## config.mk

```make
export PLATFORM = asap7
export DESIGN_NAME = calc2_port_driver
export DESIGN_NICKNAME = d
export VERILOG_FILES = /design/src/rtl/calc2_port_driver.sv
export SDC_FILE = /design/constraint.sdc
export NUM_CORES = 1
export LEC_CHECK = 0
export BUFFER_PORTS_ARGS = -buffer_cell BUFx4_ASAP7_75t_R
export CAP_MARGIN = 30
export CORE_MARGIN = 1
export CORE_UTILIZATION = 40
export CORNER = BC
export CTS_CLUSTER_SIZE = 24
export DETAILED_ROUTE_END_ITERATION = 6
export GPL_ROUTABILITY_DRIVEN = 0
export MAX_ROUTING_LAYER = M5
export PLACE_DENSITY = 0.67
export REMOVE_ABC_BUFFERS = 1
export SYNTH_ARGS = -nofsm -noshare
export SYNTH_HDL_FRONTEND = slang
export SYNTH_SLANG_ARGS = --single-unit
```

## constraint.sdc

```tcl
# times in ps, capacitances in fF
create_clock -name c_clk -period 160 [get_ports c_clk]
set_input_delay 16 -clock c_clk [delete_from_list [all_inputs] [get_ports c_clk]]
set_output_delay 16 -clock c_clk [all_outputs]
set_load 0.5 [all_outputs]
```

## src/rtl/calc2_port_driver.sv

```systemverilog
// calc2_port_driver: request-issue stage for one calc2 request/response port.
// Accepts host commands over valid/ready, allocates the lowest free tag,
// serialises each command onto the two-cycle calc2 request bus
// (cycle 1: cmd/op1/tag, cycle 2: op2) and retires tags from out_resp/out_tag,
// forwarding each response to the host with the original command echoed.
// Optional stale-tag reclaim is compiled in with `define CALC2_TAG_TIMEOUT_EN,
// which adds the err_timeout port and the TIMEOUT parameter.
//
// state | meaning
// IDLE  | bus idle (cmd=0, data=0); may accept a command
// OP1   | bus carries cmd, op1 and allocated tag
// OP2   | bus carries op2 (cmd=0, tag held); may accept the next command
module calc2_port_driver #(
    parameter int DATA_W = 32,
    parameter int CMD_W  = 4,
    parameter int TAG_W  = 2
`ifdef CALC2_TAG_TIMEOUT_EN
    ,
    parameter int TIMEOUT = 64
`endif
) (
    input  logic                    c_clk,
    input  logic                    reset,
    input  logic                    req_valid,
    output logic                    req_ready,
    input  logic [CMD_W-1:0]        req_cmd,
    input  logic [DATA_W-1:0]       req_op1,
    input  logic [DATA_W-1:0]       req_op2,
    output logic [CMD_W-1:0]        req_cmd_in,
    output logic [DATA_W-1:0]       req_data_in,
    output logic [TAG_W-1:0]        req_tag_in,
    input  logic [1:0]              out_resp,
    input  logic [DATA_W-1:0]       out_data,
    input  logic [TAG_W-1:0]        out_tag,
    output logic                    rsp_valid,
    output logic [1:0]              rsp_resp,
    output logic [DATA_W-1:0]       rsp_data,
    output logic [TAG_W-1:0]        rsp_tag,
    output logic [CMD_W-1:0]        rsp_cmd,
    output logic [(2**TAG_W)-1:0]   busy_tags,
`ifdef CALC2_TAG_TIMEOUT_EN
    output logic                    err_timeout,
`endif
    output logic                    err_orphan
);

    localparam int NUM_TAGS = 2**TAG_W;

    typedef enum logic [1:0] {IDLE = 2'd0, OP1 = 2'd1, OP2 = 2'd2} state_t;

    state_t               state_q;
    state_t               state_d;
    logic                 ready_en;
    logic [TAG_W-1:0]     alloc_tag;
    logic                 any_free;
    logic                 accept;
    logic                 resp_hit;
    logic                 hit_busy;
    logic [NUM_TAGS-1:0]  set_mask;
    logic [NUM_TAGS-1:0]  clr_mask;
    logic [NUM_TAGS-1:0]  busy_d;
    logic [DATA_W-1:0]    op2_q;
    logic [CMD_W-1:0]     cmd_d;
    logic [DATA_W-1:0]    data_d;
    logic [TAG_W-1:0]     tag_d;
    logic [CMD_W-1:0]     cmd_table [NUM_TAGS];

    // Lowest-index free tag, taken from the registered (pre-edge) busy vector.
    always_comb begin
        alloc_tag = '0;
        for (int i = NUM_TAGS - 1; i >= 0; i--) begin
            if (!busy_tags[i]) begin
                alloc_tag = TAG_W'(i);
            end
        end
    end

    // ready_en keeps req_ready low while reset is held; ready then depends
    // only on registered state, never on req_valid.
    assign any_free  = ~&busy_tags;
    assign req_ready = ready_en && ((state_q == IDLE) || (state_q == OP2)) && any_free;
    assign accept    = req_valid && req_ready;
    assign resp_hit  = (out_resp != 2'd0);
    assign hit_busy  = busy_tags[out_tag];
    assign set_mask  = accept ? (NUM_TAGS'(1) << alloc_tag) : '0;

`ifdef CALC2_TAG_TIMEOUT_EN
    localparam int AGE_W = (TIMEOUT > 2) ? $clog2(TIMEOUT) : 1;

    logic [AGE_W-1:0]     age_q [NUM_TAGS];
    logic [NUM_TAGS-1:0]  to_mask;

    // A busy tag whose age has reached TIMEOUT-1 is reclaimed this edge.
    always_comb begin
        to_mask = '0;
        for (int i = 0; i < NUM_TAGS; i++) begin
            to_mask[i] = busy_tags[i] && (age_q[i] == AGE_W'(TIMEOUT - 1));
        end
    end

    // Per-tag age counters: cleared on allocate, counting while busy.
    always_ff @(posedge c_clk or negedge reset) begin
        if (!reset) begin
            for (int i = 0; i < NUM_TAGS; i++) begin
                age_q[i] <= '0;
            end
            err_timeout <= 1'b0;
        end else begin
            for (int i = 0; i < NUM_TAGS; i++) begin
                if (set_mask[i] || to_mask[i]) begin
                    age_q[i] <= '0;
                end else if (busy_tags[i]) begin
                    age_q[i] <= age_q[i] + AGE_W'(1);
                end
            end
            if (|to_mask) begin
                err_timeout <= 1'b1;
            end
        end
    end

    assign clr_mask = ((resp_hit && hit_busy) ? (NUM_TAGS'(1) << out_tag) : '0) | to_mask;
`else
    assign clr_mask = (resp_hit && hit_busy) ? (NUM_TAGS'(1) << out_tag) : '0;
`endif

    // Set and clear act on different bits; a response on a free tag clears nothing.
    assign busy_d = (busy_tags & ~clr_mask) | set_mask;

    // FSM state register plus the out-of-reset ready enable.
    always_ff @(posedge c_clk or negedge reset) begin
        if (!reset) begin
            state_q  <= IDLE;
            ready_en <= 1'b0;
        end else begin
            state_q  <= state_d;
            ready_en <= 1'b1;
        end
    end

    // Next-state logic: one command every two cycles.
    always_comb begin
        state_d = state_q;
        case (state_q)
            IDLE:    state_d = accept ? OP1 : IDLE;
            OP1:     state_d = OP2;
            OP2:     state_d = accept ? OP1 : IDLE;
            default: state_d = IDLE;
        endcase
    end

    // Bus values for the next cycle, registered below so the bus is glitch-free.
    always_comb begin
        cmd_d  = '0;
        data_d = '0;
        tag_d  = '0;
        case (state_d)
            OP1: begin
                cmd_d  = req_cmd;
                data_d = req_op1;
                tag_d  = alloc_tag;
            end
            OP2: begin
                data_d = op2_q;
                tag_d  = req_tag_in;
            end
            default: begin
                cmd_d  = '0;
                data_d = '0;
                tag_d  = '0;
            end
        endcase
    end

    // Registered request bus and op2 holding register.
    always_ff @(posedge c_clk or negedge reset) begin
        if (!reset) begin
            req_cmd_in  <= '0;
            req_data_in <= '0;
            req_tag_in  <= '0;
            op2_q       <= '0;
        end else begin
            req_cmd_in  <= cmd_d;
            req_data_in <= data_d;
            req_tag_in  <= tag_d;
            if (accept) begin
                op2_q <= req_op2;
            end
        end
    end

    // Outstanding-tag vector and per-tag command table.
    always_ff @(posedge c_clk or negedge reset) begin
        if (!reset) begin
            busy_tags <= '0;
            for (int i = 0; i < NUM_TAGS; i++) begin
                cmd_table[i] <= '0;
            end
        end else begin
            busy_tags <= busy_d;
            if (accept) begin
                cmd_table[alloc_tag] <= req_cmd;
            end
        end
    end

    // Response forwarding with one cycle of latency; orphans echo cmd 0.
    always_ff @(posedge c_clk or negedge reset) begin
        if (!reset) begin
            rsp_valid  <= 1'b0;
            rsp_resp   <= '0;
            rsp_data   <= '0;
            rsp_tag    <= '0;
            rsp_cmd    <= '0;
            err_orphan <= 1'b0;
        end else begin
            rsp_valid <= resp_hit;
            if (resp_hit) begin
                rsp_resp <= out_resp;
                rsp_data <= out_data;
                rsp_tag  <= out_tag;
                rsp_cmd  <= hit_busy ? cmd_table[out_tag] : '0;
                if (!hit_busy) begin
                    err_orphan <= 1'b1;
                end
            end
        end
    end

endmodule
```

## asap7_excerpts/config.mk

```make
# Some lines of asap7/config.mk
# A value set with ?= is a default, which the design's own settings replace.
export DONT_USE_CELLS          = *x1p*_ASAP7* *xp*_ASAP7*
export DONT_USE_CELLS          += SDF* ICG*
export MIN_ROUTING_LAYER       ?= M2
export MIN_CLK_ROUTING_LAYER   ?= M4
export MAX_ROUTING_LAYER       ?= M7
```

## asap7_excerpts/tech.lef

```lef
# Some lines of asap7/lef/asap7_tech_1x_201209.lef
LAYER M1
  TYPE ROUTING ;
  DIRECTION VERTICAL ;
  PITCH 0.036 ;
  WIDTH 0.018 ;
END M1
LAYER M2
  TYPE ROUTING ;
  DIRECTION HORIZONTAL ;
  WIDTH 0.018 ;
  PITCH 0.045 0.036 ;
END M2
LAYER M3
  TYPE ROUTING ;
  DIRECTION VERTICAL ;
  PITCH 0.036 ;
  WIDTH 0.018 ;
END M3
LAYER M4
  TYPE ROUTING ;
  DIRECTION HORIZONTAL ;
  PITCH 0.048 ;
  WIDTH 0.024 ;
END M4
LAYER M5
  TYPE ROUTING ;
  DIRECTION VERTICAL ;
  PITCH 0.048 ;
  WIDTH 0.024 ;
END M5
LAYER M6
  TYPE ROUTING ;
  DIRECTION HORIZONTAL ;
  PITCH 0.064 ;
  WIDTH 0.032 ;
END M6
LAYER M7
  TYPE ROUTING ;
  DIRECTION VERTICAL ;
  PITCH 0.064 ;
  WIDTH 0.032 ;
  TYPE ROUTING ;
  DIRECTION VERTICAL ;
END M7
# Some lines of asap7/lef/asap7sc7p5t_28_R_1x_220121a.lef
SITE asap7sc7p5t
  CLASS CORE ;
  SIZE 0.054 BY 0.270 ;
END asap7sc7p5t
```

## asap7_excerpts/setRC.tcl

```tcl
# Some lines of asap7/setRC.tcl
# kohm/um and fF/um, for estimates until the routed wires are extracted.
set_layer_rc -layer M2 -resistance 4.62311E-02 -capacitance 1.84542E-01
set_layer_rc -layer M3 -resistance 3.63251E-02 -capacitance 1.53955E-01
set_layer_rc -layer M4 -resistance 2.03083E-02 -capacitance 1.89434E-01
set_layer_rc -layer M5 -resistance 1.93005E-02 -capacitance 1.71593E-01
set_layer_rc -layer M6 -resistance 1.18619E-02 -capacitance 1.76146E-01
set_layer_rc -layer M7 -resistance 1.25311E-02 -capacitance 1.47030E-01
set_wire_rc -signal -resistance 3.23151E-02 -capacitance 1.73323E-01
set_wire_rc -clock -resistance 5.13971E-02 -capacitance 1.44549E-01
```

## asap7_excerpts/cells.lib

```liberty
/* Excerpt of the cell library that the flow read, with its values unchanged. It holds, for a
   selection of cell families, the type with the most instances after synthesis of run 1. It also
   covers part of the worst setup path after layout of run 1. Some of that path's arcs have their
   delay table, in full. All files have the units and conditions of the first. Everything else is
   left out. */
/* asap7/lib/NLDM/asap7sc7p5t_AO_RVT_FF_nldm_211120.lib.gz */
library (asap7sc7p5t_AO_RVT_FF_nldm_211120) {
  delay_model : table_lookup;
  capacitive_load_unit (1,ff);
  leakage_power_unit : "1pW";
  time_unit : "1ps";
  voltage_unit : "1V";
  input_threshold_pct_fall : 50;
  input_threshold_pct_rise : 50;
  nom_temperature : 0;
  nom_voltage : 0.77;
  output_threshold_pct_fall : 50;
  output_threshold_pct_rise : 50;
  slew_lower_threshold_pct_fall : 10;
  slew_lower_threshold_pct_rise : 10;
  slew_upper_threshold_pct_fall : 90;
  slew_upper_threshold_pct_rise : 90;
  operating_conditions (PVT_0P77V_0C) {
    process : 1;
    temperature : 0;
    voltage : 0.77;
  }
  cell (AO21x1_ASAP7_75t_R) {
    area : 0.08748;
    leakage_power () {
      value : 82.0151;
    }
    pin (Y) {
      direction : output;
      function : "(A1 * A2) + (B)";
    }
    pin (A1) {
      direction : input;
      capacitance : 0.620008;
    }
    pin (A2) {
      direction : input;
      capacitance : 0.634173;
    }
    pin (B) {
      direction : input;
      capacitance : 0.634463;
    }
  }
}
/* asap7/lib/NLDM/asap7sc7p5t_INVBUF_RVT_FF_nldm_220122.lib.gz */
library (asap7sc7p5t_INVBUF_RVT_FF_nldm_211120) {
  lu_table_template (delay_template_7x7_x1) {
    variable_1 : input_net_transition;
    variable_2 : total_output_net_capacitance;
  }
  cell (BUFx4f_ASAP7_75t_R) {
    area : 0.11664;
    pin (Y) {
      direction : output;
      function : "A";
      timing () {
        related_pin : "A";
        timing_sense : positive_unate;
        timing_type : combinational;
        cell_fall (delay_template_7x7_x1) {
          index_1 ("5, 10, 20, 40, 80, 160, 320");
          index_2 ("2.88, 5.76, 11.52, 23.04, 46.08, 92.16, 184.32");
          values ( \
            "12.8191, 15.0062, 18.7808, 25.7411, 39.3084, 66.2967, 120.204", \
            "14.5053, 16.6978, 20.4654, 27.4395, 41.0018, 67.9863, 121.897", \
            "17.5658, 19.7144, 23.497, 30.4303, 44.0261, 70.997, 124.906", \
            "22.1217, 24.4244, 28.3201, 35.3996, 48.9658, 75.9369, 129.852", \
            "28.497, 30.9928, 35.071, 42.2038, 55.8164, 82.6524, 136.587", \
            "37.385, 40.1285, 44.4614, 51.7337, 65.3104, 92.2917, 146.166", \
            "50.1911, 53.2921, 58.1079, 65.806, 79.5884, 106.472, 160.174" \
          );
        }
      }
    }
    pin (A) {
      direction : input;
      capacitance : 1.08995;
    }
  }
  cell (INVx1_ASAP7_75t_R) {
    area : 0.04374;
    leakage_power () {
      value : 32.6162;
    }
    pin (Y) {
      direction : output;
      function : "!A";
    }
    pin (A) {
      direction : input;
      capacitance : 0.683716;
    }
  }
}
/* asap7/lib/NLDM/asap7sc7p5t_SIMPLE_RVT_FF_nldm_211120.lib.gz */
library (asap7sc7p5t_SIMPLE_RVT_FF_nldm_250407) {
  lu_table_template (delay_template_7x7) {
    variable_1 : input_net_transition;
    variable_2 : total_output_net_capacitance;
  }
  cell (AND2x2_ASAP7_75t_R) {
    area : 0.08748;
    cell_leakage_power : 91.3895;
    leakage_power () {
      value : 91.3895;
    }
    pin (Y) {
      direction : output;
      function : "(A * B)";
    }
    pin (A) {
      direction : input;
      capacitance : 0.565527;
    }
    pin (B) {
      direction : input;
      capacitance : 0.577011;
    }
  }
  cell (AND3x1_ASAP7_75t_R) {
    area : 0.08748;
    pin (Y) {
      direction : output;
      function : "(A * B * C)";
      timing () {
        related_pin : "C";
        timing_sense : positive_unate;
        timing_type : combinational;
        cell_fall (delay_template_7x7) {
          index_1 ("5, 10, 20, 40, 80, 160, 320");
          index_2 ("0.72, 1.44, 2.88, 5.76, 11.52, 23.04, 46.08");
          values ( \
            "11.4215, 13.3751, 16.9057, 23.6723, 37.0274, 63.6743, 116.904", \
            "13.1027, 15.0537, 18.5917, 25.3606, 38.7264, 65.3638, 118.613", \
            "15.9746, 17.9579, 21.5274, 28.2997, 41.6746, 68.3109, 121.508", \
            "20.0091, 22.0642, 25.6933, 32.5355, 45.9396, 72.5796, 125.792", \
            "25.5281, 27.711, 31.4229, 38.2771, 51.6962, 78.3985, 131.616", \
            "33.1798, 35.5966, 39.5165, 46.4319, 59.8208, 86.5019, 139.816", \
            "44.1841, 46.9954, 51.2825, 58.402, 71.8316, 98.5371, 151.861" \
          );
        }
      }
    }
    pin (A) {
      direction : input;
      capacitance : 0.653322;
    }
    pin (B) {
      direction : input;
      capacitance : 0.612447;
    }
    pin (C) {
      direction : input;
      capacitance : 0.645417;
    }
  }
  cell (OR4x1_ASAP7_75t_R) {
    area : 0.10206;
    pin (Y) {
      direction : output;
      function : "(A) + (B) + (C) + (D)";
      timing () {
        related_pin : "D";
        timing_sense : positive_unate;
        timing_type : combinational;
        cell_fall (delay_template_7x7) {
          index_1 ("5, 10, 20, 40, 80, 160, 320");
          index_2 ("0.72, 1.44, 2.88, 5.76, 11.52, 23.04, 46.08");
          values ( \
            "25.4774, 28.3551, 33.0621, 40.9857, 55.1036, 82.0395, 135.341", \
            "26.2724, 29.148, 33.85, 41.7729, 55.8902, 82.8226, 136.125", \
            "27.7786, 30.6621, 35.3639, 43.2724, 57.4055, 84.3501, 137.654", \
            "30.1552, 33.0999, 37.8695, 45.8455, 59.9948, 86.9274, 140.229", \
            "33.5614, 36.5843, 41.473, 49.6212, 63.9987, 91.0379, 144.367", \
            "39.403, 42.5948, 47.7187, 56.1561, 70.6351, 97.8213, 151.307", \
            "50.4451, 53.9127, 59.4377, 68.282, 83.3181, 110.779, 164.325" \
          );
        }
      }
    }
    pin (A) {
      direction : input;
      capacitance : 0.65693;
    }
    pin (B) {
      direction : input;
      capacitance : 0.613645;
    }
    pin (C) {
      direction : input;
      capacitance : 0.612334;
    }
    pin (D) {
      direction : input;
      capacitance : 0.630443;
    }
  }
}
/* asap7/lib/NLDM/asap7sc7p5t_SEQ_RVT_FF_nldm_220123.lib */
library (asap7sc7p5t_SEQ_RVT_FF_nldm_220123) {
  cell (DFFASRHQNx1_ASAP7_75t_R) {
    area : 0.37908;
    leakage_power () {
      value : 190.671;
    }
    pin (QN) {
      direction : output;
      function : "IQN";
    }
    pin (CLK) {
      direction : input;
      capacitance : 0.503152;
    }
    pin (D) {
      direction : input;
      capacitance : 0.623429;
    }
    pin (RESETN) {
      direction : input;
      capacitance : 0.802909;
    }
    pin (SETN) {
      direction : input;
      capacitance : 1.16446;
    }
    ff (IQN,IQNN) {
      clear : "!SETN";
      clocked_on : "CLK";
      next_state : "!D";
      preset : "!RESETN";
    }
  }
}
```

## Yosys cells after proc, flatten, opt, wreduce, memory -nomap -nowiden

Cells that the tools add are included.
Widths: inputs -> output; s select.

| operators by class | value |
|---|---|
| order comparisons | 4 |
| equality and inequality tests | 4 |
| shift operators | 2 |
| muxes and demuxes | 20 |
| bitwise operators | 6 |
| reductions and logical operators | 12 |

Operators by type and width:

| cell | count |
|---|---|
| $pmux 32 s2 | 1 |
| $mux 4 | 7 |
| $bwmux 16 | 1 |
| $bmux 4 s2 | 1 |
| $demux 4 s2 | 1 |
| $mux 2 | 4 |
| $pmux 2 s2 | 2 |
| $shl 1x2->4 const A | 2 |
| $ge 3x3->1 const B | 2 |
| $not 2->3 | 2 |
| $logic_and 1x1->1 | 5 |
| $and 4x4->4 | 1 |
| $eq 2x1->1 const B | 2 |
| $eq 2x2->1 const B | 2 |
| $not 4->4 | 1 |
| $or 4x4->4 | 1 |
| $reduce_and 4->1 | 1 |
| $lt 2x3->1 const B | 1 |
| $lt 3x1->1 const B | 1 |
| $bmux 1 s2 | 1 |
| $logic_not 2->1 | 1 |
| $mux 1 | 2 |
| $reduce_and 2->1 | 1 |
| $reduce_bool 2->1 | 1 |
| other kinds (4) | 4 |

| word-level totals | value |
|---|---|
| bits in registers | 135 |
| input port bits | 107 |
| output and inout port bits | 85 |
| logic and storage cells | 65 |

## Depth between registers and ports, before layout

Gate-level depths: netlist of run 1.

| depth | value |
|---|---|
| depth after elaboration | 10 |
| depth in mapped cells | 6 |
| mapped depth without buffers | 5 |

## Least setup slack after synthesis of run 1

OpenSTA, ideal clock, no wires.

| path | value |
|---|---|
| kind | register to register |
| start point | register busy_tags[0] |
| end point | register op2_q[10] |
| library setup time | 14.6 ps |
| data arrival time | 156.1 ps |
| data required time | 145.4 ps |
| slack | -10.8 ps |
| cell stages (with the launch flop) | 6 |
| path buffers | 2 |
| clock period less this slack | 170.8 ps |
| cells stage by stage | DFFASRHQNx1 -> OR4x1 -> AND4x2 -> BUFx12f -> BUFx3 -> AO21x2 |

| on the way | value |
|---|---|
| word-level cells in the longest chain between the ends | 4 |

RTL lines:

| what | RTL line | RTL |
|---|---|---|
| from (decl) | 40 | `output logic [(2**TAG_W)-1:0] busy_tags,` |
| from (signal assigned) | 200 | `busy_tags <= busy_d;` |
| $reduce_and 4->1 | 80 | `assign any_free = ~&busy_tags;` |
| $logic_not 1->1 | 80 |  |
| $logic_and 1x1->1 | 81 | `assign req_ready = ready_en && ((state_q == IDLE) \|\| (state_q == OP2)) && any_free;` |
| $logic_and 1x1->1 | 82 | `assign accept = req_valid && req_ready;` |
| to (signal assigned) | 187 | `op2_q <= req_op2;` |
| to (decl) | 62 | `logic [DATA_W-1:0] op2_q;` |

No other way between the ends.
A chain may end at the register's enable or synchronous reset.

## Worst setup path in the final report of run 1

| path | value |
|---|---|
| start point | register busy_tags[2] |
| end point | output req_ready |

| on the way | value |
|---|---|
| word-level cells in the longest chain between the ends | 3 |

RTL lines:

| what | RTL line | RTL |
|---|---|---|
| $reduce_and 4->1 | 80 |  |
| $logic_not 1->1 | 80 |  |
| $logic_and 1x1->1 | 81 |  |
| to (decl) | 25 | `output logic req_ready,` |

No other way between the ends.

## Use of the excerpt's cells after synthesis of run 1

Instances and area:

| library cell | count | area (sq um) |
|---|---|---|
| DFFASRHQNx1 | 135 | 51.176 |
| INVx1 | 127 | 5.555 |
| AO21x1 | 55 | 4.811 |
| AND2x2 | 40 | 3.499 |
| AND3x1 | 3 | 0.262 |
| OR4x1 | 2 | 0.204 |
| BUFx4f | 1 | 0.117 |
| types not in the excerpt (18) | 189 | 19.260 |
| total | 552 | 84.885 |

## Cell delays on the worst setup path of the routed design of run 1

Loads are pin plus wire capacitance. Wire resistance can move a delay away from a plain table lookup.

| start of the path | value |
|---|---|
| kind | register to output |
| launch clock arrival | 59.8 ps |

Arcs:

| library cell | arc | edges | wire delay to the input (ps) | input slew (ps) | fanout | load capacitance (fF) | arc delay (ps) |
|---|---|---|---|---|---|---|---|
| DFFASRHQNx1 | CLK -> QN | rise -> fall | 0.0 | 10.6 | 2 | 1.45 | 42.1 |
| OR4x1 | D -> Y | fall -> fall | 0.1 | 19.1 | 2 | 1.43 | 30.4 |
| AND3x1 | C -> Y | fall -> fall | 0.1 | 13.8 | 1 | 1.37 | 15.9 |
| BUFx4f | A -> Y | fall -> fall | 0.2 | 9.7 | 1 | 1.20 | 13.1 |

| at the end point | value |
|---|---|
| data arrival time | 161.9 ps |
| data required time | 144.0 ps |
| slack | -17.9 ps |

==> results of run 1 <==
-- sequential cells by signal, indices dropped and copies added (netlist names) --
| register | flops |
|---|---|
| op2_q | 32 |
| req_tag_in | 2 |
| rsp_valid | 1 |
| cmd_table | 16 |
| rsp_resp | 2 |
| err_orphan | 1 |
| rsp_data | 32 |
| req_cmd_in | 4 |
| busy_tags | 4 |
| state_q | 2 |
| req_data_in | 32 |
| rsp_tag | 2 |
| rsp_cmd | 4 |
| ready_en | 1 |
-- worst max-delay path: stages (launching register included) --
cell	delay [ps]
DFFASRHQNx1	42
OR4x1	30
AND3x1	16
BUFx4f	13
-- metrics by stage --
stage	TNS [ps]	area, um2	instances	worst slack (ps)
final	-512	149	1351	-17.9
after floorplan	-10476	87.6	657	-107
after global routing	-1004	149	1351	-27.0
after detailed placement	-143	114	987	-6.08
after global placement	-89.2	114	987	-4.70
after CTS	-527	140	1247	-21.2
-- report_power, final --
part | internal, mW | switching, mW | total [mW]
Combinational | 0.833 | 0.507 | 1.34
Sequential | 1.29 | 0.153 | 1.44
Clock | 0.734 | 0.569 | 1.30
Total | 2.86 | 1.23 | 4.09
-- synthesized netlist by cell type (all sizes together) (4+ instances only) --
cell type / count / area (um2)
AND2: 40 / 3.50
AO21: 85 / 7.87
AO32: 37 / 4.32
BUF: 30 / 3.16
DFFASRHQN: 135 / 51.2
INV: 127 / 5.55
NAND2: 20 / 1.75
NOR2: 38 / 3.32
OA21: 13 / 1.33
OA211: 4 / 0.467
OAI21: 5 / 0.583
OR2: 5 / 0.437
-- layout make-up --
cell class                      count  area (um2)
Tie cell                          136        5.95
Sequential cell                   135        51.2
Timing Repair Buffer              556        50.7
Tap cell                          106        3.09
Clock buffer                       20        3.95
Clock inverter                     12        1.30
Inverter                          127        5.69
Fill cell                         977        58.6
Multi-Input combinational cell    259        27.4
-- layer usage --
| layer | share of wire | vias up |
|---|---|---|
| M5 | 0.019 | 0 |
| M4 | 0.12 | 73 |
| M6 | 0 | 0 |
| M1 | - | 2979 |
| M7 | 0 | - |
| M3 | 0.50 | 593 |
| M2 | 0.36 | 4111 |
-- cell families (layout without fill, tap and decap cells) --
logic type             Yosys count  after routing  synth area share
flip-flops                     135            135             0.603
buffers and inverters          157            715             0.103
other                            1            136          0.000515
AO/OA/AOI/OAI                  145            145             0.174
AND/OR/NAND/NOR                114            114             0.120
-- repair_timing --
action                     CTS  global route
resized for setup           69            44
pin swaps                   33            19
setup endpoints to repair   82            88
hold buffers               209           101
hold endpoints to repair   170            96
gates cloned                 9             1
setup buffers               10             4
-- final timing paths --
path                                        start                        to  slack (ps)  cells after the start
max in group asynchronous                   reset        ready_en$_DFF_PN0_         102                      5
hold / removal                         req_cmd[0]   req_cmd_in[0]$_DFF_PN0_           3                      4
setup reg to reg           busy_tags[0]$_DFF_PN0_  cmd_table[4]$_DFFE_PN0P_         -14                      6
hold reg to reg            err_orphan$_DFFE_PN0P_    err_orphan$_DFFE_PN0P_          46                      2
min in group asynchronous                   reset   rsp_data[4]$_DFFE_PN0P_          11                      5
setup / recovery           busy_tags[2]$_DFF_PN0_                 req_ready         -18                      3
==> impl_metrics.csv, run 1 <==
group,metric,value,unit
cts,cts_root_buf,"BUFx4",
critical_path,start_kind,"flop",
drt,route.m4.wl,302,um
global_routing,grt_start_max_net_pins,34,
final_layout,syn2layout_area_growth,75.8,%
drt,wl_per_cell,1.82,um
yosys,ys_warn_count,1,
yosys,synth.avg_cell_area,0.154,um2
final_layout,mostFrequentLayoutCells,"BUFx2 (310), BUFx4 (187), TIEHIx1 (136)",
final_layout,drive_gt1_frac,0.581,
timing,min_period,178,ps
yosys,ys_types,25,
worst_hold_path,min_path_type,"in2reg",
cts,clock_latency,62,ps
timing,worst_pin_slew,98.6,ps
critical_path,cp.arrival,162,ps
die,floorplan.initialDensity,0.408,
cts,clk_pin_slew,12,ps
critical_path,worst-path-max-fanout,2,
yosys,synthCells,552,
final_layout,fin_nets,1339,
power_and_ir_drop,p_total,4.09,mW
drt,via_per_inst,5.74,
timing,final-hold-violation-count,0,
timing,final-setup-viol-count,85,
die,dieWidth,16.6,um
final_layout,final_core_util,0.718,
final_layout,antennaDiodeCount,0,
cts,cts_sinks,135,
placed_design,dpl.hpwl,1.43,mm
die,die_h,16.6,um
global_routing,gr-total-overflow,0,
die,die-area,274,um2
placed_design,numPortBuffers,191,
global_routing,grt_pass1_vias,7106,
timing,relSlewSlack,0.692,
yosys,synth_ff_type,"DFFASRHQNx1",
run,cap_violations,0,
die,num_rows,53,
global_routing,grt_busiest_layer,"M2",
power_and_ir_drop,leakagePower,79.5,nW
timing,timing.fmax,5620,MHz
critical_path,worst_ep_required_time,144,ps
drt,first_pass_iters,4,
global_routing,grt_use_total,0.133,
timing,maxSlewViolCount,0,
drt,wl_m3,1.23,mm
die,fp.coreArea,208,um2
cts,cts_buffer_depth,2,
run_status,violations,"negative setup slack",
drt,routed_wl,2.46,mm
cts,cts_buffers,17,
global_routing,grt_pass1_wl,3.64,mm
drt,num_vias,7756,
run_status,status,"complete, but fails checks",
final_layout,final_common_cell,"BUFx2",
global_routing,use_m3,0.199,
global_routing,m2_usage,0.238,
timing,finalWorstSetupSlack,-17.9,ps
timing,holdWs,2.77,ps
drt,drt_iter0_markers,198,
timing,fin_skew,3.83,ps
drt,ant_nets,0,
yosys,ys_seq_area_frac,0.603,
drt,drcViolationCount,0,
power_and_ir_drop,power.density,27400,nW/um2
power_and_ir_drop,vdd_drop_max,0.0102,V
die,io_pins,192,
timing,rsz0062_at_grt,"yes",
yosys,synth_seq_cells,135,
critical_path,worst-setup-path-type,"reg2out",
cts,cts_max_level,4,
cts,tritoncts,"built",
drt,m2_length,874,um
critical_path,cp-end-kind,"output pin",
global_routing,grt_use_m4,0.0459,
yosys,async_flop_share,1.00,
yosys,syn_area,84.9,um2
timing,period_share,1.11,
Power figures use the tool's default switching activity.
==> run 2: changes to the inputs <==
--- a/config.mk
+++ b/config.mk
@@ -7,6 +7,7 @@
 export LEC_CHECK = 0
 export BUFFER_PORTS_ARGS = -buffer_cell BUFx4_ASAP7_75t_R
 export CAP_MARGIN = 30
+export CORE_ASPECT_RATIO = 1.2
 export CORE_MARGIN = 1
 export CORE_UTILIZATION = 40
 export CORNER = BC
@@ -19,3 +20,4 @@
 export SYNTH_ARGS = -nofsm -noshare
 export SYNTH_HDL_FRONTEND = slang
 export SYNTH_SLANG_ARGS = --single-unit
+export TNS_END_PERCENT = 5
==> run 2 against run 1 <==
Against the previous run: the flow still finishes with violations (negative setup slack); via count shrank 0.89%; total power shrank 3.4%; sequential cell count is the same; core utilization shrank 2.6 points; wire length shrank 5.5%; hold slack lost 0.38 ps; critical path depth is the same; register-to-register slack lost 2 ps; critical path type unchanged; largest power group unchanged.
==> impl_metrics.csv, run 2 (synthesized netlist as in run 1, its figures left out) <==
group,metric,value,unit
run_status,status,"complete, but fails checks",
run_status,violations,"negative setup slack",
cts,cts_max_level,4,
final_layout,antennaDiodeCount,0,
power_and_ir_drop,switchingPower,1.17,mW
run,cap_violations,0,
final_layout,multi_input_area,25.1,um2
die,die_h,18.0,um
final_layout,mostFrequentLayoutCells,"BUFx2 (312), BUFx4 (188), TIEHIx1 (136)",
power_and_ir_drop,pwr-share-seq,0.359,
critical_path,worst-setup-path-type,"reg2out",
timing,final-hold-violation-count,0,
timing,worst_pin_slew,70.8,ps
die,io_pins,192,
final_layout,regArea,51.2,um2
final_layout,fin_nets,1331,
final_layout,largestRegisters,"op2_q (32), req_data_in (32), rsp_data (32)",
power_and_ir_drop,p_total,3.95,mW
placed_design,numPortBuffers,191,
critical_path,cp-end-kind,"output pin",
cts,cts_root_buf,"BUFx4",
placed_design,placed_cells,995,
critical_path,cp.arrival,162,ps
drt,ant_nets,0,
cts,cts_buffer_depth,2,
critical_path,start_kind,"flop",
die,num_rows,58,
timing,finalWorstSetupSlack,-18.1,ps
drt,drt_iter0_markers,194,
worst_hold_path,min_path_type,"in2reg",
final_layout,final_common_cell,"BUFx2",
cts,cts_sinks,135,
die,floorplan.initialDensity,0.410,
cts,tritoncts,"built",
global_routing,grt_start_max_net_pins,36,
drt,drcViolationCount,0,
final_layout,nFillCells,965,
cts,clock_latency,61,ps
critical_path,r2r_slack,-16,ps
global_routing,gr-total-overflow,0,
final_layout,drive_gt1_frac,0.548,
global_routing,grt_use_total,0.125,
timing,final-setup-viol-count,81,
critical_path,crit_cells,3,
power_and_ir_drop,leakagePower,72.5,nW
critical_path,worstReg2RegEnd,"op2_q[14]$_DFFE_PN0P_",
die,fp.coreArea,207,um2
timing,timing.fmax,5620,MHz
final_layout,syn2layout_area_growth,69.0,%
placed_design,dpl.hpwl,1.43,mm
critical_path,worst-path-max-fanout,2,
timing,fin_skew,3.73,ps
die,dieWidth,15.3,um
critical_path,crit_start,"busy_tags[2]$_DFF_PN0_",
drt,first_pass_iters,4,
final_layout,final_cells,1352,
critical_path,endpoint,"req_ready",
power_and_ir_drop,vdd_drop_max,0.0103,V
cts,clk_pin_slew,12,ps
critical_path,cp_num_buf_inv,1,
cts,cts_buffers,17,
power_and_ir_drop,power.density,27500,nW/um2
critical_path,slowest_delay,42,ps
drt,routed_wl,2.32,mm
timing,holdWs,2.39,ps
power_and_ir_drop,pwr-share-clk,0.326,
timing,maxSlewViolCount,0,
power_and_ir_drop,comb_power_share,0.315,
critical_path,cp_cell_sequence,"OR4x1 > AND3x1 > BUFx4f",
timing,relSlewSlack,0.779,
drt,wl_per_cell,1.72,um
power_and_ir_drop,internal-power,2.77,mW
critical_path,critPathTopFamily,"simple AND/OR/NAND/NOR gates",
drt,num_vias,7687,
critical_path,worstReg2RegStart,"busy_tags[2]$_DFF_PN0_",
global_routing,grt_pass1_vias,6971,
timing,min_period,178,ps
timing,period_share,1.11,
critical_path,worst_ep_required_time,144,ps
power_and_ir_drop,p_sw_frac,0.297,
placed_design,place_ws,-11.5,ps
global_routing,grt_pass1_wl,3.36,mm
drt,via_per_inst,5.69,
critical_path,r2r_cells,7,
die,die-area,275,um2
critical_path,slowest_stage,"DFFASRHQNx1",
timing,rsz0062_at_grt,"yes",
[run 2: changes by cell type in the layout (fill, tap and decap cells not counted), moves of 3 or more]
cell	delta
NAND2x1	+6
NAND2x2	-6
AND2x2	+4
BUFx12f	-12
INVx5	+3
AND2x4	-4
NOR2x1	+29
BUFx3	+12
NOR2x2	-29
BUFx6f	-11
[run 2: area by class of cell]
cell class | count | area share
multi-input cells | 259 | 0.175
inverters | 127 | 0.0392
well taps | 116 | 0.0236
tie cells | 136 | 0.0415
repair buffers | 548 | 0.329
clock inverters | 12 | 0.00773
flip-flops and latches | 135 | 0.357
clock buffers | 19 | 0.0267
[run 2: what timing repair did]
item | CTS | global route
endpoints found under the hold margin | 243 | 100
pin swaps | 7 | 10
gates resized for setup | 11 | 16
gates cloned | 0 | 3
setup endpoints to repair | 82 | 87
setup buffers | 6 | 5
hold buffers | 207 | 105
[run 2: power groups by stage]
stage               logic (mW)  clock network [mW]  registers, mW
CTS                       1.14                1.30           1.42
global route              1.30                1.34           1.43
floorplan                0.549                   0           1.44
global placement         0.971                   0           1.44
finish                    1.24                1.29           1.42
detailed placement       0.977                   0           1.44
[run 2: worst reg2reg max path, stage by stage (launching register included)]
cell	delay, ps
DFFASRHQNx1	42
OR4x1	31
AND4x2	24
BUFx3	20
BUFx3	14
BUFx3	12
NOR2x1	7
AO21x2	13
[run 2: per-layer routing]
layer / global-route usage / up-vias / wire (um)
M7: - / - / 0
M1: - / 2962 / -
M4: 0.0456 / 97 / 299
M2: 0.208 / 4074 / 783
M5: 0.0279 / 0 / 80
M3: 0.190 / 554 / 1160
M6: - / 0 / 0
[run 2: worst min-delay path by stage]
stage | from | endpoint | slack [ps] | cells after the start
floorplan | reset | busy_tags[0]$_DFF_PN0_ | -0.9 | 0
global placement | reset | rsp_data[17]$_DFFE_PN0P_ | 26 | 1
detailed placement | reset | rsp_data[17]$_DFFE_PN0P_ | 26 | 1
CTS | req_op2[22] | op2_q[22]$_DFFE_PN0P_ | -27 | 2
global route | req_cmd[0] | req_cmd_in[0]$_DFF_PN0_ | 0.8 | 4
finish | req_cmd[0] | req_cmd_in[0]$_DFF_PN0_ | 2 | 4
[run 2: metrics by stage]
step	TNS, ps	utilization	instance area [um2]
floorplan	-10476	-	87.6
global placement	-272	0.548	114
finish	-544	0.692	143
global route	-915	0.692	143
detailed placement	-363	0.548	114
CTS	-479	0.650	135
==> run 3: changes to the inputs <==
==> constraint.sdc (replaced) <==
# times in ps, capacitances in fF
create_clock -name c_clk -period 160 [get_ports c_clk]
set_input_delay 8 -clock c_clk [delete_from_list [all_inputs] [get_ports c_clk]]
set_output_delay 8 -clock c_clk [all_outputs]
set_load 0.5 [all_outputs]
==> run 3 against run 2 <==
Against the previous run: critical endpoint unchanged; largest cell class is now non-clock buffers; the run still ends with negative setup slack unresolved; total power grew 1.5%; design area grew 4.5%; sequential cell count is the same; core utilization grew 3.1 points; die area is the same; largest power group unchanged; cell count grew 6.1%.
==> impl_metrics.csv, run 3 (synthesized netlist as in run 1, its figures left out) <==
group,metric,value,unit
run_status,status,"complete, but fails checks",
run_status,violations,"negative setup slack",
cts,cts_buffer_depth,2,
critical_path,worst_ep_required_time,152,ps
final_layout,final_common_cell,"BUFx2",
final_layout,largestRegisters,"op2_q (32), req_data_in (32), rsp_data (32)",
critical_path,cp_cell_sequence,"INVx1 > BUFx3 > AND3x1 > BUFx4f",
final_layout,drive_gt1_frac,0.578,
critical_path,cp_num_buf_inv,3,
final_layout,fin_nets,1413,
critical_path,slowest_delay,43,ps
worst_hold_path,hold_path_depth,5,
critical_path,cp-end-kind,"output pin",
die,io_pins,192,
global_routing,grt_pass1_vias,6804,
power_and_ir_drop,power.density,26700,nW/um2
timing,final-setup-viol-count,85,
critical_path,worst-setup-path-type,"reg2out",
run,cap_violations,0,
final_layout,antennaDiodeCount,0,
die,dieWidth,15.3,um
placed_design,place_ws,-9.73,ps
cts,tritoncts,"built",
timing,timing.fmax,5760,MHz
die,fp.coreArea,207,um2
timing,final-hold-violation-count,0,
timing,relSlewSlack,0.662,
critical_path,r2r_cells,6,
critical_path,worstReg2RegStart,"busy_tags[3]$_DFF_PN0_",
placed_design,dpl.hpwl,1.41,mm
drt,m2_length,822,um
drt,routed_wl,2.52,mm
cts,cts_root_buf,"BUFx4",
critical_path,critPathTopFamily,"flip-flops",
drt,ant_nets,0,
drt,drt_iter0_markers,224,
critical_path,crit_start,"ready_en$_DFF_PN0_",
drt,via_per_inst,5.69,
global_routing,grt_pass1_wl,3.32,mm
critical_path,r2r_slack,-12,ps
cts,cts_buffers,17,
final_layout,mostFrequentLayoutCells,"BUFx2 (399), BUFx4 (188), TIEHIx1 (136)",
critical_path,worst-path-max-fanout,2,
timing,period_share,1.09,
cts,cts_max_level,4,
drt,num_vias,8164,
worst_hold_path,min_from,"req_op2[3]",
timing,min_period,174,ps
placed_design,numPortBuffers,191,
timing,rsz0062_at_grt,"yes",
cts,clk_pin_slew,13,ps
drt,first_pass_iters,4,
critical_path,slowest_stage,"DFFASRHQNx1",
cts,clock_latency,62,ps
final_layout,nFillCells,840,
cts,cts_sinks,135,
global_routing,grt_use_total,0.123,
critical_path,cp.arrival,166,ps
critical_path,start_kind,"flop",
worst_hold_path,min_path_type,"in2reg",
die,num_rows,58,
global_routing,gr-total-overflow,0,
die,floorplan.initialDensity,0.410,
power_and_ir_drop,leakagePower,76.3,nW
drt,drcViolationCount,0,
drt,route.m4.wl,339,um
critical_path,worstReg2RegEnd,"op2_q[6]$_DFFE_PN0P_",
final_layout,syn2layout_area_growth,76.5,%
die,die-area,275,um2
global_routing,grt_start_max_net_pins,39,
timing,finalWorstSetupSlack,-13.7,ps
die,die_h,18.0,um
worst_hold_path,min_to,"op2_q[3]$_DFFE_PN0P_",
timing,holdWs,0.944,ps
drt,wl_per_cell,1.76,um
power_and_ir_drop,vdd_drop_max,0.00996,V
timing,fin_skew,3.57,ps
timing,worst_pin_slew,108,ps
drt,wl_m3,1.28,mm
timing,maxSlewViolCount,0,
run 3: worst max path at each step:
stage                               endpoint  cells past startpoint
floorplan           req_data_in[0]$_DFF_PN0_                      3
global placement    req_data_in[9]$_DFF_PN0_                      4
detailed placement  req_data_in[9]$_DFF_PN0_                      4
CTS                                req_ready                      4
global route                       req_ready                      4
finish                             req_ready                      4
run 3: stage by stage:
stage                util  power, mW  instances  area [um2]  TNS, ps
finish              0.723       4.00       1435         150     -500
global route        0.723       4.12       1435         150     -828
CTS                 0.651       3.87       1240         135     -455
detailed placement  0.548       2.41        994         114     -337
global placement    0.548       2.41        994         114     -290
floorplan               -       1.99        657        87.6   -10132
run 3: metal layers:
| layer | track usage | vias to the layer above | share of wire |
|---|---|---|---|
| M1 | - | 3127 | - |
| M2 | 0.210 | 4286 | 0.33 |
| M3 | 0.183 | 665 | 0.51 |
| M4 | 0.0472 | 86 | 0.13 |
| M5 | 0.0246 | 0 | 0.030 |
| M6 | - | 0 | 0 |
| M7 | - | - | 0 |
run 3: cell type report:
type / instances / area, um2 / area share
repair buffers: 630 / 53.4 / 0.356
flip-flops and latches: 135 / 51.2 / 0.342
multi-input cells: 259 / 25.4 / 0.169
tie cells: 136 / 5.95 / 0.0397
inverters: 127 / 5.64 / 0.0377
clock buffers: 19 / 3.78 / 0.0252
well taps: 116 / 3.38 / 0.0226
clock inverters: 13 / 1.15 / 0.00769
run 3: worst reg2reg max path: stages (launching register included):
cell,delay (ps)
DFFASRHQNx1,43
OR4x1,31
AND4x2,23
BUFx6f,20
BUFx12f,16
NOR2x1,11
AO21x2,14
run 3: timing repair:
action                                  4_1_cts  5_1_grt
endpoints found under the hold margin       267      128
hold buffers                                208      191
setup buffers                                 6        2
cloned                                        0        2
pin swaps                                    26       15
gates resized for setup                      22       11
endpoints found under the setup margin       83       95
run 3: where the power goes:
part | leakage [nW] | internal (mW) | switching, mW | total (mW)
Combinational | 56.6 | 0.807 | 0.499 | 1.31
Sequential | 15.3 | 1.29 | 0.132 | 1.42
Clock | 4.45 | 0.710 | 0.569 | 1.28
Total | 76.3 | 2.81 | 1.20 | 4.00
